===== src/rtl/pill_pkg.sv =====
// Shared types and constants for the pill feeder array.
// The accumulator width is derived here so the channel and any future users agree on it.
package pill_pkg;

  typedef enum logic [1:0] {
    FEED_IDLE   = 2'd0,
    FEED_RUN    = 2'd1,
    FEED_PAUSED = 2'd2
  } feed_state_t;

  localparam int CLOCK_HZ_DEFAULT = 100_000_000;

  // Wide enough for acc + rate before the modulus is subtracted.
  function automatic int acc_width(input int clock_hz, input int rate_w);
    return $clog2(clock_hz + (1 << rate_w));
  endfunction

endpackage


===== src/rtl/pill_feeder_channel.sv =====
// One feeder line: start/pause FSM, phase accumulator rate generator and pill counter.
//
// state       | meaning
// ------------+------------------------------------------------------------
// FEED_IDLE   | no run active; count holds last value, done may fire here
// FEED_RUN    | accumulating every cycle, pulses on accumulator wrap
// FEED_PAUSED | held by pause (without strict); acc/count/latched fields frozen
module pill_feeder_channel
  import pill_pkg::*;
#(
  parameter int CLOCK_HZ     = CLOCK_HZ_DEFAULT,
  parameter int RATE_W       = 4,
  parameter int COUNT_W      = 8,
  parameter int DEFAULT_RATE = 5
) (
  input  logic               clock,
  input  logic               reset_n,
  input  logic               start,
  input  logic               pause,
  input  logic               strict,
  input  logic [RATE_W-1:0]  rate,
  input  logic [COUNT_W-1:0] target,
  output logic               pill_pulse,
  output logic [COUNT_W-1:0] pill_count,
  output logic               busy,
  output logic               done
);

  localparam int                 ACC_W    = acc_width(CLOCK_HZ, RATE_W);
  localparam logic [ACC_W-1:0]   MODULUS  = ACC_W'(CLOCK_HZ);
  localparam logic [RATE_W-1:0]  RATE_SUB = RATE_W'(DEFAULT_RATE);

  feed_state_t        state;
  logic [ACC_W-1:0]   acc;
  logic [ACC_W-1:0]   acc_sum;
  logic [RATE_W-1:0]  rate_lat;
  logic [COUNT_W-1:0] target_lat;
  logic [COUNT_W-1:0] count_inc;
  logic               zero_pend;
  logic               hold;
  logic               wrap;
  logic               running;

  always_comb begin
    hold      = pause & ~strict;
    running   = (state != FEED_IDLE);
    acc_sum   = acc + ACC_W'(rate_lat);
    wrap      = (acc_sum >= MODULUS);
    count_inc = pill_count + COUNT_W'(1);
  end

  assign busy = running;

  always_ff @(posedge clock or negedge reset_n) begin
    if (!reset_n) begin
      state      <= FEED_IDLE;
      acc        <= '0;
      rate_lat   <= '0;
      target_lat <= '0;
      pill_count <= '0;
      pill_pulse <= 1'b0;
      done       <= 1'b0;
      zero_pend  <= 1'b0;
    end else begin
      pill_pulse <= 1'b0;
      done       <= 1'b0;
      zero_pend  <= 1'b0;
      if (start) begin
        rate_lat   <= (rate == '0) ? RATE_SUB : rate;
        target_lat <= target;
        acc        <= '0;
        pill_count <= '0;
        // A zero-length run completes one cycle later without ever leaving IDLE.
        if (target == '0) begin
          state     <= FEED_IDLE;
          zero_pend <= 1'b1;
        end else begin
          state <= FEED_RUN;
        end
      end else if (running) begin
        if (hold) begin
          state <= FEED_PAUSED;
        end else begin
          state <= FEED_RUN;
          if (wrap) begin
            acc        <= acc_sum - MODULUS;
            pill_pulse <= 1'b1;
            pill_count <= count_inc;
            if (count_inc == target_lat) begin
              done  <= 1'b1;
              state <= FEED_IDLE;
            end
          end else begin
            acc <= acc_sum;
          end
        end
      end else begin
        done <= zero_pend;
      end
    end
  end

endmodule


===== src/rtl/pill_feeder_array.sv =====
// CHANNELS independent pill feeder lines sharing only clock and reset.
// Per-channel fields are packed side by side, channel i at the i-th slice.
module pill_feeder_array
  import pill_pkg::*;
#(
  parameter int CLOCK_HZ     = CLOCK_HZ_DEFAULT,
  parameter int CHANNELS     = 2,
  parameter int RATE_W       = 4,
  parameter int COUNT_W      = 8,
  parameter int DEFAULT_RATE = 5
) (
  input  logic                        clock,
  input  logic                        reset_n,
  input  logic [CHANNELS-1:0]         start,
  input  logic [CHANNELS-1:0]         pause,
  input  logic [CHANNELS-1:0]         strict,
  input  logic [CHANNELS*RATE_W-1:0]  rate,
  input  logic [CHANNELS*COUNT_W-1:0] target,
  output logic [CHANNELS-1:0]         pill_pulse,
  output logic [CHANNELS*COUNT_W-1:0] pill_count,
  output logic [CHANNELS-1:0]         busy,
  output logic [CHANNELS-1:0]         done
);

  for (genvar i = 0; i < CHANNELS; i++) begin : g_ch
    pill_feeder_channel #(
      .CLOCK_HZ     (CLOCK_HZ),
      .RATE_W       (RATE_W),
      .COUNT_W      (COUNT_W),
      .DEFAULT_RATE (DEFAULT_RATE)
    ) u_ch (
      .clock      (clock),
      .reset_n    (reset_n),
      .start      (start[i]),
      .pause      (pause[i]),
      .strict     (strict[i]),
      .rate       (rate[i*RATE_W +: RATE_W]),
      .target     (target[i*COUNT_W +: COUNT_W]),
      .pill_pulse (pill_pulse[i]),
      .pill_count (pill_count[i*COUNT_W +: COUNT_W]),
      .busy       (busy[i]),
      .done       (done[i])
    );
  end

endmodule


===== config.mk =====
export PLATFORM = ihp-sg13g2
export DESIGN_NAME = pill_feeder_array
export DESIGN_NICKNAME = d
export VERILOG_FILES = /design/src/rtl/pill_pkg.sv /design/src/rtl/pill_feeder_channel.sv /design/src/rtl/pill_feeder_array.sv
export SDC_FILE = /design/constraint.sdc
export NUM_CORES = 1
export LEC_CHECK = 0
export ABC_AREA = 1
export BUFFER_PORTS_ARGS = -buffer_cell sg13g2_buf_2
export CAP_MARGIN = 20
export CORE_AREA = 25 25 174 177
export CTS_BUF_LIST = sg13g2_buf_4
export CTS_CLUSTER_DIAMETER = 60
export DETAILED_ROUTE_END_ITERATION = 10
export DIE_AREA = 0 0 199 202
export PLACE_DENSITY = 0.69
export SLEW_MARGIN = 20
export SYNTH_ARGS = -nofsm -noshare
export SYNTH_HDL_FRONTEND = slang
export SYNTH_SLANG_ARGS = --single-unit

===== constraint.sdc =====
create_clock -name clock -period 3.23 [get_ports clock]
set_clock_uncertainty 0.05 [all_clocks]
set_input_delay 0.4845 -clock clock [delete_from_list [all_inputs] [get_ports clock]]
set_output_delay 0.4845 -clock clock [all_outputs]
set_load 0.03 [all_outputs]

After elaboration in Yosys (flattened, before gate mapping)
Index checks and enable logic that the tools add are counted.

Register bits: 104. Bits of input ports: 32. Output and inout port bits: 22. Word-level logic and storage cells: 98.

Add/sub/neg operators: 6. Magnitude comparators: 2. Eq/ne operators: 4. Multiplexer cells: 52. Bitwise operators: 4. Reductions and logical operators: 14.

Operators with widths (count): $mux W27 (8); $mux W8 (8); $add A27 B4 Y27 (2); $ge A27 B27 Y1 const B (2); $sub A27 B27 Y27 const B (2); $mux W1 (26); $add A8 B1 Y8 const B (2); $eq A8 B8 Y1 (2); $logic_not A8 Y1 (2); $mux W2 (8); $reduce_bool A2 Y1 (6); $logic_not A4 Y1 (2); $mux W4 (2); $reduce_and A3 Y1 (2); $ne A2 B2 Y1 const B (2); $reduce_and A2 Y1 (2); $and A1 B1 Y1 (2); $not A1 Y1 (2).

Logic depth before layout (Yosys ltp)
Gate-level depths: netlist of run 1.

Depth in word-level cells: 7. Gate-level depth with buffers: 27. Mapped depth without buffers: 27.

Modules after synthesis
A second synthesis of run 1 with hierarchy kept.

Cells, all modules: 750. Area, all modules: 10744.7 um^2.

Modules (own cells, without submodules): pill_feeder_channel (instances 2, cells an instance 375, area each 5372.4 um^2, seq. area each 2547.4 um^2).

Worst setup path before layout of run 1
OpenSTA, ideal clock, no wires.

Path type: register to register. Start point: register g_ch[1].u_ch.rate_lat[0]. End point: register g_ch[1].u_ch.pill_count[6]. Library setup time: 128 ps. Data arrival time: 2410 ps. Data required time: 3052 ps. Setup slack: 642 ps. Stages on the path, launching flop included: 23. Buffers on the path: 0. Period minus slack after synthesis: 2588 ps. Path through: dfrbpq_1 -> nand2_2 -> o21ai_1 -> nand2_2 -> nand3_1 -> nand3_1 -> nor3_2 -> nand3_1 -> nor3_2 -> nand3_1 -> nor3_2 -> nand3_1 -> nor2_2 -> nand2_1 -> xnor2_1 -> nand3_1 -> nand2_2 -> nand2_2 -> nor3_2 -> inv_2 -> nor2_2 -> inv_2 -> o21ai_1.

Longest elaborated chain between the ends: 4.

Ends and longest elaborated chain: start, declared (line pill_feeder_channel.sv:36) `logic [RATE_W-1:0] rate_lat;`; start signal, assigned (line pill_feeder_channel.sv:69) `rate_lat <= (rate == '0) ? RATE_SUB : rate;`; $add A27 B4 Y27 (line pill_feeder_channel.sv:47) `acc_sum = acc + ACC_W'(rate_lat);`; $ge A27 B27 Y1 (line pill_feeder_channel.sv:48) `wrap = (acc_sum >= MODULUS);`; $reduce_bool A2 Y1 (no line); $reduce_and A3 Y1 (no line); end signal, assigned (line pill_feeder_channel.sv:88) `pill_count <= count_inc;`; end, declared (line pill_feeder_channel.sv:24) `output logic [COUNT_W-1:0] pill_count,`.

No other way between the ends. A chain may end at the register's enable or synchronous reset.

Worst setup path in the final report of run 1
Start point: register g_ch[1].u_ch.rate_lat[0]. End point: register g_ch[1].u_ch.pill_count[3].

Same word-level chain as after synthesis.

==> results by group, run 1 <==
Yosys
  – Post-synth design cell area: 10,900 µm²
  – Largest family of logic cells by synthesized area: simple AND/OR/NAND/NOR gates
  – Mux share of post-synthesis cell area: 1.67%
  – Post-synthesis xor/xnor area fraction: 6.28%
  – Compound-Gate Fraction of Synth Area: 10.8%
  – Syn. warnings: 1
  – Post-synthesis cell count: 769
  – Synth Register Bits: 104
  – Register area share after synthesis: 46.9%
  – Synth unique cells: 28
  – Avg Cell Area, Syn: 14.1 µm²
  – Post-synthesis simple-gate area fraction: 27.3%
  – Mapped Nets: 801

Status
  – Status: finished, violations left
  – Failing checks: fanout limit

Routing
  – Wire length per cell: 21.2 µm
  – Post-route ant nets: 0
  – Routed Metal2 length: 10,300 µm
  – Residual DRC: 0
  – Total number of vias: 5,323
  – Routed wl Metal4: 559 µm
  – Routed wire length: 19,100 µm
  – Drt pass-1 iters: 7
  – Vias per cell: 5.91
  – Initial DRC count: 223
  – DR WL Metal3: 8190 µm

Setup path
  – Flop-to-flop setup slack: 0.17 ns
  – Crit. End Element: register
  – Setup crit start kind: register
  – Setup CP Type: reg2reg
  – WP data arrival: 3.18 ns
  – Worst Path Required: 3.34 ns
  – Reg2reg start: g_ch[1].u_ch.rate_lat[0]
  – Critical path fanouts, max: 8
  – CP startpoint: g_ch[1].u_ch.rate_lat[0]

CTS
  – Num CTS Buffers: 17
  – Hold-fix buffers, CTS: 0
  – Clk pin slew, worst setup/hold paths: 0.05 ns
  – Worst skew pair latency: 0.30 ns
  – CTS root buf: buf_4
  – Longest Clk Path Bufs: 2
  – # H-tree levels: 4
  – Clock sinks: 104
  – CTS tree: built

Power
  – Combinational group share of total power: 7.7%
  – Worst vdd ir: 3330 µV
  – Reg power frac: 73.0%
  – Overall power: 0.00249 W
  – Leak: 660 nW
  – Net Sw Power: 0.000421 W
  – Sw frac: 16.9%
  – Clk pwr share: 19.3%
  – PD cells: 206 nW/µm²
  – Internal power: 0.00207 W

Global routing
  – GRT Residual Overflow: 0
  – Vias in the first global route: 5,175
  – Overall global routing resource usage: 6.30%
  – Global-route wire length before repair: 30,600 µm
  – Initial antenna violation count: 0
  – Largest net degree at the start of global routing: 17

Timing
  – Max-fanout violation count: 1
  – Period utilisation layout: 94.8%
  – Final hold violation count: 0
  – Rel. slew slack: 84.1%
  – Final setup vio count: 0
  – Worst Tran Pin Value: 0.400 ns
  – Fmax: 327 MHz
  – Period minus WS final: 3.06 ns
  – Slew Limit Fails: 0
  – Setup TNS: 0 ns

Cells and area
  – Footprint of the multi-input gates: 5030 µm²
  – Fraction of layout cells with a size suffix above 1: 13.0%
  – Antenna cells: 0
  – Filler cell count: 1,249
  – Storage cell area: 5100 µm²
  – Area Overhead vs Synth: 10.9%
  – Layout Nets: 926

Floorplan
  – Tap cells: 0
  – Row count: 39
  – Full die area: 40,200 µm²
  – Initial core utilization: 49.7%
  – DIE WIDTH: 199 µm
  – Core Box Area: 21,900 µm²
  – Num ports: 54
  – Chip height: 202 µm

Hold path
  – Min-delay src: g_ch[0].u_ch.zero_pend
  – HP Class: reg2reg

Placement
  – Routability cong.: 0.529
  – DP HPWL: 14,300 µm
  – I/O Buffers: 53

Flow run
  – MaxCap Viol Count: 0
==> cells in the mapped netlist, drive strengths merged <==
master / instances / area [µm²]
xor2: 6 / 87.1
or4: 2 / 29.0
nand3: 48 / 435
nand2b: 12 / 109
nor2: 55 / 425
nor3: 21 / 234
dfrbpq: 104 / 5090
nand2: 159 / 1190
nand4: 15 / 163
o21ai: 91 / 826
and3: 3 / 38.1
nor4: 4 / 43.5
nand3b: 7 / 88.9
buf: 20 / 145
inv: 114 / 628
and2: 5 / 45.4
xnor2: 41 / 595
nor2b: 16 / 163
a22oi: 5 / 54.2
a21o: 1 / 12.7
mux2: 10 / 181
a21oi: 30 / 283
==> metrics by stage <==
step	utilization (%)	cells	setup slack, ns	cell area, µm²	hold WS (ns)
6_report	55.2	900	0.169	12100	0.240
5_1_grt	55.2	900	-0.0566	12100	0.218
4_1_cts	53.8	864	0.0597	11800	0.240
3_5_place_dp	52.5	839	0.0826	11500	0.226
3_3_place_gp	52.5	839	0.172	11500	0.226
2_1_floorplan	-	769	0.642	10900	0.207
==> critical path, stage by stage (launching register included) <==
cell      delay (ns)
dfrbpq_2        0.20
nand2_2         0.08
o21ai_1         0.16
nand2_2         0.10
nand3_1         0.09
nand3_1         0.14
nor3_2          0.13
nand3_1         0.17
nor3_2          0.16
nand3_1         0.15
nor3_2          0.12
nand3_1         0.17
nor2_2          0.13
nand2_2         0.08
xnor2_1         0.12
nand3_1         0.17
nand2_2         0.06
nand2_2         0.13
nor3_2          0.15
inv_2           0.06
nor2_2          0.12
inv_2           0.08
o21ai_1         0.08
==> path summary, 6_finish.rpt <==
| check | end | depth (start not counted) |
|---|---|---|
| worst max-delay path | g_ch[1].u_ch.pill_count[3] | 22 |
| worst min register to register | g_ch[0].u_ch.done | 2 |
| worst min-delay path | g_ch[0].u_ch.done | 2 |
| min in group asynchronous | g_ch[1].u_ch.target_lat[6] | 1 |
| max in group asynchronous | g_ch[0].u_ch.acc[19] | 4 |
| worst max register to register | g_ch[1].u_ch.pill_count[3] | 22 |
==> kinds of logic (layout without fill, tap and decap cells) <==
logic type / after synthesis / after routing
multiplexers: 10 / 10
buffers and inverters: 134 / 265
flip-flops: 104 / 104
XOR/XNOR: 47 / 47
AO/OA/AOI/OAI: 127 / 127
AND/OR/NAND/NOR: 347 / 347
==> cell usage in the layout, fill, tap and decap left out, types with 3 or more instances in the layout <==
| cell type | Yosys | routed |
|---|---|---|
| xor2_1 | 6 | 6 |
| nand4_1 | 15 | 15 |
| nor2_1 | 48 | 46 |
| nand2_2 | 10 | 14 |
| dfrbpq_2 | 0 | 4 |
| nand3_1 | 48 | 48 |
| nand2_1 | 149 | 145 |
| nor3_1 | 15 | 15 |
| nor4_1 | 4 | 4 |
| nand3b_1 | 7 | 7 |
| and2_1 | 5 | 5 |
| and3_1 | 3 | 3 |
| buf_4 | 0 | 17 |
| xnor2_1 | 41 | 41 |
| nor2b_2 | 5 | 5 |
| inv_2 | 4 | 4 |
| buf_1 | 20 | 70 |
| nor2_2 | 7 | 9 |
| nand2b_1 | 12 | 12 |
| inv_1 | 110 | 118 |
| nor2b_1 | 11 | 11 |
| a22oi_1 | 5 | 5 |
| a21oi_1 | 28 | 28 |
| o21ai_1 | 91 | 91 |
| dfrbpq_1 | 104 | 100 |
| buf_2 | 0 | 56 |
| mux2_1 | 10 | 10 |
| nor3_2 | 6 | 6 |
==> registers in the layout, summed over array words and instances, names as in the netlist <==
| name | count |
|---|---|
| g_ch.u_ch.acc | 54 |
| g_ch.u_ch.target_lat | 16 |
| g_ch.u_ch.pill_pulse | 2 |
| g_ch.u_ch.done | 2 |
| g_ch.u_ch.rate_lat | 8 |
| g_ch.u_ch.pill_count | 16 |
| g_ch.u_ch.state | 4 |
| g_ch.u_ch.zero_pend | 2 |
==> routing by layer <==
layer | global-route usage (%) | share of wire, % | vias to the layer above
Metal1 | - | - | 2821
Metal2 | 15.5 | 54 | 2396
Metal3 | 10.2 | 43 | 106
Metal4 | 0 | 2.9 | 0
Metal5 | 0 | 0 | -
==> final cells by class <==
class,instances,share of cell area (%)
sequential,104,42.3
multi-input combinational,531,41.7
timing repair buffer,126,8.42
inverter,114,5.20
clock buffer,17,2.05
clock inverter,8,0.361
==> power groups by stage <==
stage	Sequential, W	Clock, W	Combinational, W
after global routing	0.00182	0.000544	0.000215
after floorplan	0.00184	0	0.000123
final	0.00182	0.000480	0.000191
after detailed placement	0.00184	0	0.000188
after global placement	0.00184	0	0.000184
after CTS	0.00182	0.000496	0.000189
==> repair_timing <==
action                                  CTS  global route
endpoints found under the setup margin    0            49
endpoints found under the hold margin     0             0
setup buffers                             0            36
resized for setup                         0            12
(Power assumes the default switching activity.)
==> run 2, diff against run 1 <==
==> constraint.sdc (replaced) <==
create_clock -name clock -period 3.23 [get_ports clock]
set_clock_uncertainty 0.05 [all_clocks]
set_input_delay 0.323 -clock clock [delete_from_list [all_inputs] [get_ports clock]]
set_output_delay 0.323 -clock clock [all_outputs]
set_load 0.03 [all_outputs]
==> run 2 against run 1 <==
Compared with the run above: the run still ends with fanout limit unresolved; die area is the same; final area grew 0.38%; clock power is essentially flat; power is essentially flat; highest routed layer unchanged; via count grew 0.58%; critical endpoint unchanged.
==> results by group, run 2 (synthesized netlist as in run 1, its figures left out) <==
Floorplan
  – Row count: 39
  – Chip height: 202 µm
  – Core Box Area: 21,900 µm²
  – Num ports: 54
  – Full die area: 40,200 µm²
  – Tap cells: 0
  – DIE WIDTH: 199 µm
  – Initial core utilization: 49.7%

Routing
  – Routed wire length: 19,400 µm
  – Routed Metal2 length: 10,500 µm
  – Routed wl Metal4: 593 µm
  – Wire length per cell: 21.4 µm
  – Residual DRC: 0
  – Total number of vias: 5,354
  – Initial DRC count: 223
  – Vias per cell: 5.92
  – Drt pass-1 iters: 4
  – DR WL Metal3: 8240 µm
  – Post-route ant nets: 0

Cells and area
  – Area Overhead vs Synth: 11.4%
  – Biggest regs: g_ch.u_ch.acc (54), g_ch.u_ch.pill_count (16), g_ch.u_ch.target_lat (16)
  – Most frequent cells in the layout: nand2_1 (145), inv_1 (117), dfrbpq_1 (103)
  – Non-Filler Instances: 905
  – Max reg flops: 54
  – Commonest non-fill, non-tap cell in the layout: nand2_1
  – Antenna cells: 0
  – Largest Register: g_ch.u_ch.acc
  – Fraction of layout cells with a size suffix above 1: 12.9%
  – Layout Nets: 931

Hold path
  – WHS Path Cells: 2
  – HP Class: in2reg

CTS
  – Worst skew pair latency: 0.29 ns
  – Clk pin slew, worst setup/hold paths: 0.05 ns
  – Longest Clk Path Bufs: 2
  – Num CTS Buffers: 17
  – # H-tree levels: 4
  – Clock sinks: 104
  – CTS tree: built
  – CTS root buf: buf_4

Status
  – Failing checks: fanout limit
  – Status: finished, violations left

Placement
  – I/O Buffers: 53
  – Routability cong.: 0.536
  – DP HPWL: 14,600 µm
  – Placed insts: 838

Global routing
  – Global-route wire length before repair: 31,300 µm
  – Vias in the first global route: 5,266
  – GRT Residual Overflow: 0
  – Overall global routing resource usage: 6.39%
  – Initial antenna violation count: 0
  – Largest net degree at the start of global routing: 17

Timing
  – Worst Tran Pin Value: 0.370 ns
  – Max-fanout violation count: 1
  – Period minus WS final: 3.04 ns
  – Fmax: 329 MHz
  – Rel. slew slack: 85.2%
  – RSZ-0062 raised after global routing: true
  – Final hold violation count: 0
  – Worst hold slack: 0.113 ns
  – Period utilisation layout: 94.2%
  – Final setup vio count: 0
  – Slew Limit Fails: 0

Setup path
  – WP data arrival: 3.15 ns
  – Setup CP Type: reg2reg
  – FF-to-FF path depth: 22
  – Setup crit start kind: register
  – Critical path fanouts, max: 8
  – Worst Path Required: 3.34 ns
  – Crit. End Element: register

Flow run
  – MaxCap Viol Count: 0

Power
  – Leak: 654 nW
  – PD cells: 206 nW/µm²
  – Worst vdd ir: 2890 µV
[run 2: cell types whose count changed in the layout (fill, tap and decap cells not counted), sizes merged]
cell / previous run / this run
buf: 143 / 148
[run 2: worst max-delay path: stages (launching register included)]
cell	delay [ns]
dfrbpq_1	0.21
nand2_2	0.08
o21ai_1	0.15
nand2_2	0.09
nand3_1	0.09
nand3_1	0.14
nor3_2	0.13
nand3_1	0.14
nor3_2	0.15
nand3_1	0.15
nor3_2	0.15
nand3_1	0.18
nor2_2	0.15
nand2_2	0.08
xnor2_1	0.12
nand3_1	0.17
nand2_2	0.07
nand2_2	0.14
nor3_2	0.15
inv_2	0.05
nor2_2	0.11
inv_2	0.07
o21ai_1	0.08
[run 2: routing by layer]
| metal | vias to the layer above | part of all wire [%] | track usage [%] |
|---|---|---|---|
| Metal1 | 2830 | - | - |
| Metal2 | 2405 | 54 | 15.8 |
| Metal3 | 119 | 43 | 10.2 |
| Metal4 | 0 | 3.1 | 0.119 |
| Metal5 | - | 0 | 0 |
[run 2: where the power goes]
part	switching [W]	internal (W)	total, W
registers	0.0000228	0.00179	0.00182
clock network	0.000278	0.000200	0.000479
logic	0.000119	0.0000730	0.000192
[run 2: final timing paths]
check / from / to / slack, ns
max: g_ch[1].u_ch.rate_lat[0] / g_ch[1].u_ch.pill_count[3] / 0.19
min: strict[1] / g_ch[1].u_ch.state[1] / 0.11
max reg2reg: g_ch[1].u_ch.rate_lat[0] / g_ch[1].u_ch.pill_count[3] / 0.19
min reg2reg: g_ch[0].u_ch.acc[5] / g_ch[0].u_ch.acc[5] / 0.24
max in group asynchronous: reset_n / g_ch[0].u_ch.acc[14] / 2.01
min in group asynchronous: reset_n / g_ch[1].u_ch.target_lat[4] / 0.21
[run 2: through the flow]
stage / power [W] / utilization [%] / TNS, ns / instance area (µm²) / worst slack (ns)
after CTS: 0.00250 / 53.8 / 0 / 11800 / 0.0397
after global routing: 0.00258 / 55.4 / -1.15 / 12100 / -0.0798
after detailed placement: 0.00203 / 52.5 / 0 / 11500 / 0.0652
after floorplan: 0.00196 / - / 0 / 10900 / 0.642
after global placement: 0.00202 / 52.5 / 0 / 11500 / 0.175
final: 0.00249 / 55.4 / 0 / 12100 / 0.187
[run 2: layout make-up]
class | count | area, µm²
clock inverter | 8 | 43.5
clock buffer | 17 | 247
timing repair buffer | 131 | 1050
fill | 1273 | 9760
multi-input combinational | 531 | 5040
inverter | 114 | 630
sequential | 104 | 5100
[run 2: repair_timing]
| item | 4_1_cts | 5_1_grt |
|---|---|---|
| hold buffers | 0 | 0 |
| setup endpoints to repair | 0 | 52 |
| setup buffers | 0 | 42 |
| resized for setup | 0 | 11 |
==> run 3, diff against run 2 <==
--- a/config.mk
+++ b/config.mk
@@ -13,7 +13,9 @@
 export CTS_CLUSTER_DIAMETER = 60
 export DETAILED_ROUTE_END_ITERATION = 10
 export DIE_AREA = 0 0 199 202
-export PLACE_DENSITY = 0.69
+export PLACE_DENSITY = 0.71
+export RECOVER_POWER = 25
+export SETUP_SLACK_MARGIN = 0.5
 export SLEW_MARGIN = 20
 export SYNTH_ARGS = -nofsm -noshare
 export SYNTH_HDL_FRONTEND = slang
==> run 3 against run 2 <==
Compared with the run above: the run ends with fanout limit, setup timing unresolved; die area stayed put; wire length is 43% higher; critical path type unchanged; final area is 21% higher; cell count is 29% higher; worst setup slack worse by 0.38 ns; critical path depth is 21 higher.
==> results by group, run 3 (synthesized netlist as in run 1, its figures left out) <==
Setup path
  – Max stage delay on crit path: 0.22 ns
  – Crit. End Element: register
  – Setup CP Type: reg2reg
  – Worst Path Required: 3.35 ns
  – Most Frequent Cell on Critical Path: buf_1
  – WP data arrival: 3.54 ns
  – Critical path fanouts, max: 3
  – Slowest-stage cell, CP: dfrbpq_2
  – Setup crit start kind: register

Power
  – Sw frac: 19.9%
  – Combinational group share of total power: 17.4%
  – Clk pwr share: 17.6%
  – Net Sw Power: 0.000558 W
  – Internal power: 0.00225 W
  – Reg power frac: 65.0%
  – PD cells: 192 nW/µm²
  – Leak: 548 nW
  – Worst vdd ir: 5090 µV

Placement
  – Placed insts: 838
  – Routability cong.: 0.525
  – DP HPWL: 15,000 µm
  – I/O Buffers: 53

Status
  – Status: finished, violations left
  – Failing checks: fanout limit, setup timing

Timing
  – Rel. slew slack: 83.6%
  – Final setup vio count: 7
  – Worst setup margin: -0.191 ns
  – Period utilisation layout: 106%
  – Final hold violation count: 0
  – Worst Tran Pin Value: 0.412 ns
  – Slew Limit Fails: 0
  – Period minus WS final: 3.42 ns
  – RSZ-0062 raised after global routing: true
  – Max-fanout violation count: 1
  – Setup TNS: -1.13 ns
  – Fmax: 292 MHz

Routing
  – Vias per cell: 5.94
  – Residual DRC: 0
  – Drt pass-1 iters: 5
  – Initial DRC count: 679
  – Wire length per cell: 23.7 µm
  – Post-route ant nets: 0
  – Total number of vias: 6,954
  – Routed wire length: 27,700 µm

Cells and area
  – Area Overhead vs Synth: 34.5%
  – Max reg flops: 54
  – Layout Nets: 1,197
  – Commonest non-fill, non-tap cell in the layout: buf_1
  – Largest Register: g_ch.u_ch.acc
  – Biggest regs: g_ch.u_ch.acc (54), g_ch.u_ch.pill_count (16), g_ch.u_ch.target_lat (16)
  – Antenna cells: 0
  – Fraction of layout cells with a size suffix above 1: 21.3%
  – Most frequent cells in the layout: buf_1 (258), nand2_1 (127), buf_2 (121)
  – Non-Filler Instances: 1,171

CTS
  – CTS tree: built
  – Num CTS Buffers: 17
  – Longest Clk Path Bufs: 2
  – Worst skew pair latency: 0.30 ns
  – Clk pin slew, worst setup/hold paths: 0.06 ns
  – CTS root buf: buf_4
  – # H-tree levels: 4
  – Clock sinks: 104

Floorplan
  – Chip height: 202 µm
  – DIE WIDTH: 199 µm
  – Num ports: 54
  – Initial core utilization: 49.7%
  – Row count: 39
  – Tap cells: 0
  – Full die area: 40,200 µm²
  – Core Box Area: 21,900 µm²

Global routing
  – Initial antenna violation count: 0
  – Vias in the first global route: 6,389
  – GRT Residual Overflow: 0
  – Largest net degree at the start of global routing: 17
  – Overall global routing resource usage: 8.40%
  – Global-route wire length before repair: 40,300 µm

Hold path
  – HP Class: in2reg

Flow run
  – MaxCap Viol Count: 0
## run 3: cell types whose count changed in the layout (fill, tap and decap cells not counted), moves of 7 or more
cell and delta:
nand2_1 -18, buf_8 +18, dfrbpq_1 -7, nor2_1 -10, buf_1 +183, buf_2 +65, nor2_2 +10, dfrbpq_2 +7
nand2_2 +18
## run 3: cell type report
cell class                 count  area, µm²
clock inverter                 8       43.5
timing repair buffer         397       3390
fill                        1054       7240
multi-input combinational    531       5190
clock buffer                  17        247
inverter                     114        642
sequential                   104       5110
## run 3: through the flow
stage	setup slack (ns)	hold slack (ns)	total power (W)	utilization (%)	cell area (µm²)
floorplan	0.642	0.207	0.00196	-	10900
global placement	0.134	0.227	0.00202	52.5	11500
detailed placement	0.0789	0.234	0.00203	52.5	11500
CTS	0.411	0.0991	0.00264	62.9	13700
global route	-0.333	0.0734	0.00289	66.9	14600
finish	-0.191	0.117	0.00281	66.9	14600
## run 3: per-layer routing
layer / track usage [%] / up-vias / routed length (µm)
Metal1: - / 3369 / -
Metal2: 22.1 / 3120 / 14600
Metal3: 11.4 / 460 / 9840
Metal4: 1.35 / 5 / 3250
Metal5: 0 / - / 12
## run 3: final timing paths
kind	from	to	slack [ns]	cells past startpoint
setup / recovery	g_ch[1].u_ch.rate_lat[0]	g_ch[1].u_ch.acc[1]	-0.19	43
hold / removal	target[11]	g_ch[1].u_ch.zero_pend	0.12	2
setup reg to reg	g_ch[1].u_ch.rate_lat[0]	g_ch[1].u_ch.acc[1]	-0.19	43
hold reg to reg	g_ch[0].u_ch.zero_pend	g_ch[0].u_ch.done	0.24	2
max in group asynchronous	reset_n	g_ch[0].u_ch.state[1]	2.04	4
min in group asynchronous	reset_n	g_ch[1].u_ch.pill_count[4]	0.32	1
## run 3: what timing repair did
item / 4_1_cts / 5_1_grt
hold buffers: 0 / 0
setup buffers: 260 / 48
setup endpoints to repair: 56 / 68
resized for setup: 21 / 141
pin swaps: 28 / 40
## run 3: power groups by stage
stage | clock network [W] | logic [W] | registers (W)
4_1_cts | 0.000494 | 0.000326 | 0.00182
3_3_place_gp | 0 | 0.000184 | 0.00184
5_1_grt | 0.000548 | 0.000520 | 0.00182
3_5_place_dp | 0 | 0.000190 | 0.00184
2_1_floorplan | 0 | 0.000123 | 0.00184
6_report | 0.000495 | 0.000488 | 0.00182
## run 3: worst max-delay path, delay by kind of cell (launching register included)
| kind | cells | cell delay, ns |
|---|---|---|
| buf+inv | 39 | 2.77 |
| compound gates | 1 | 0.06 |
| flops | 1 | 0.22 |
| simple gates | 3 | 0.19 |
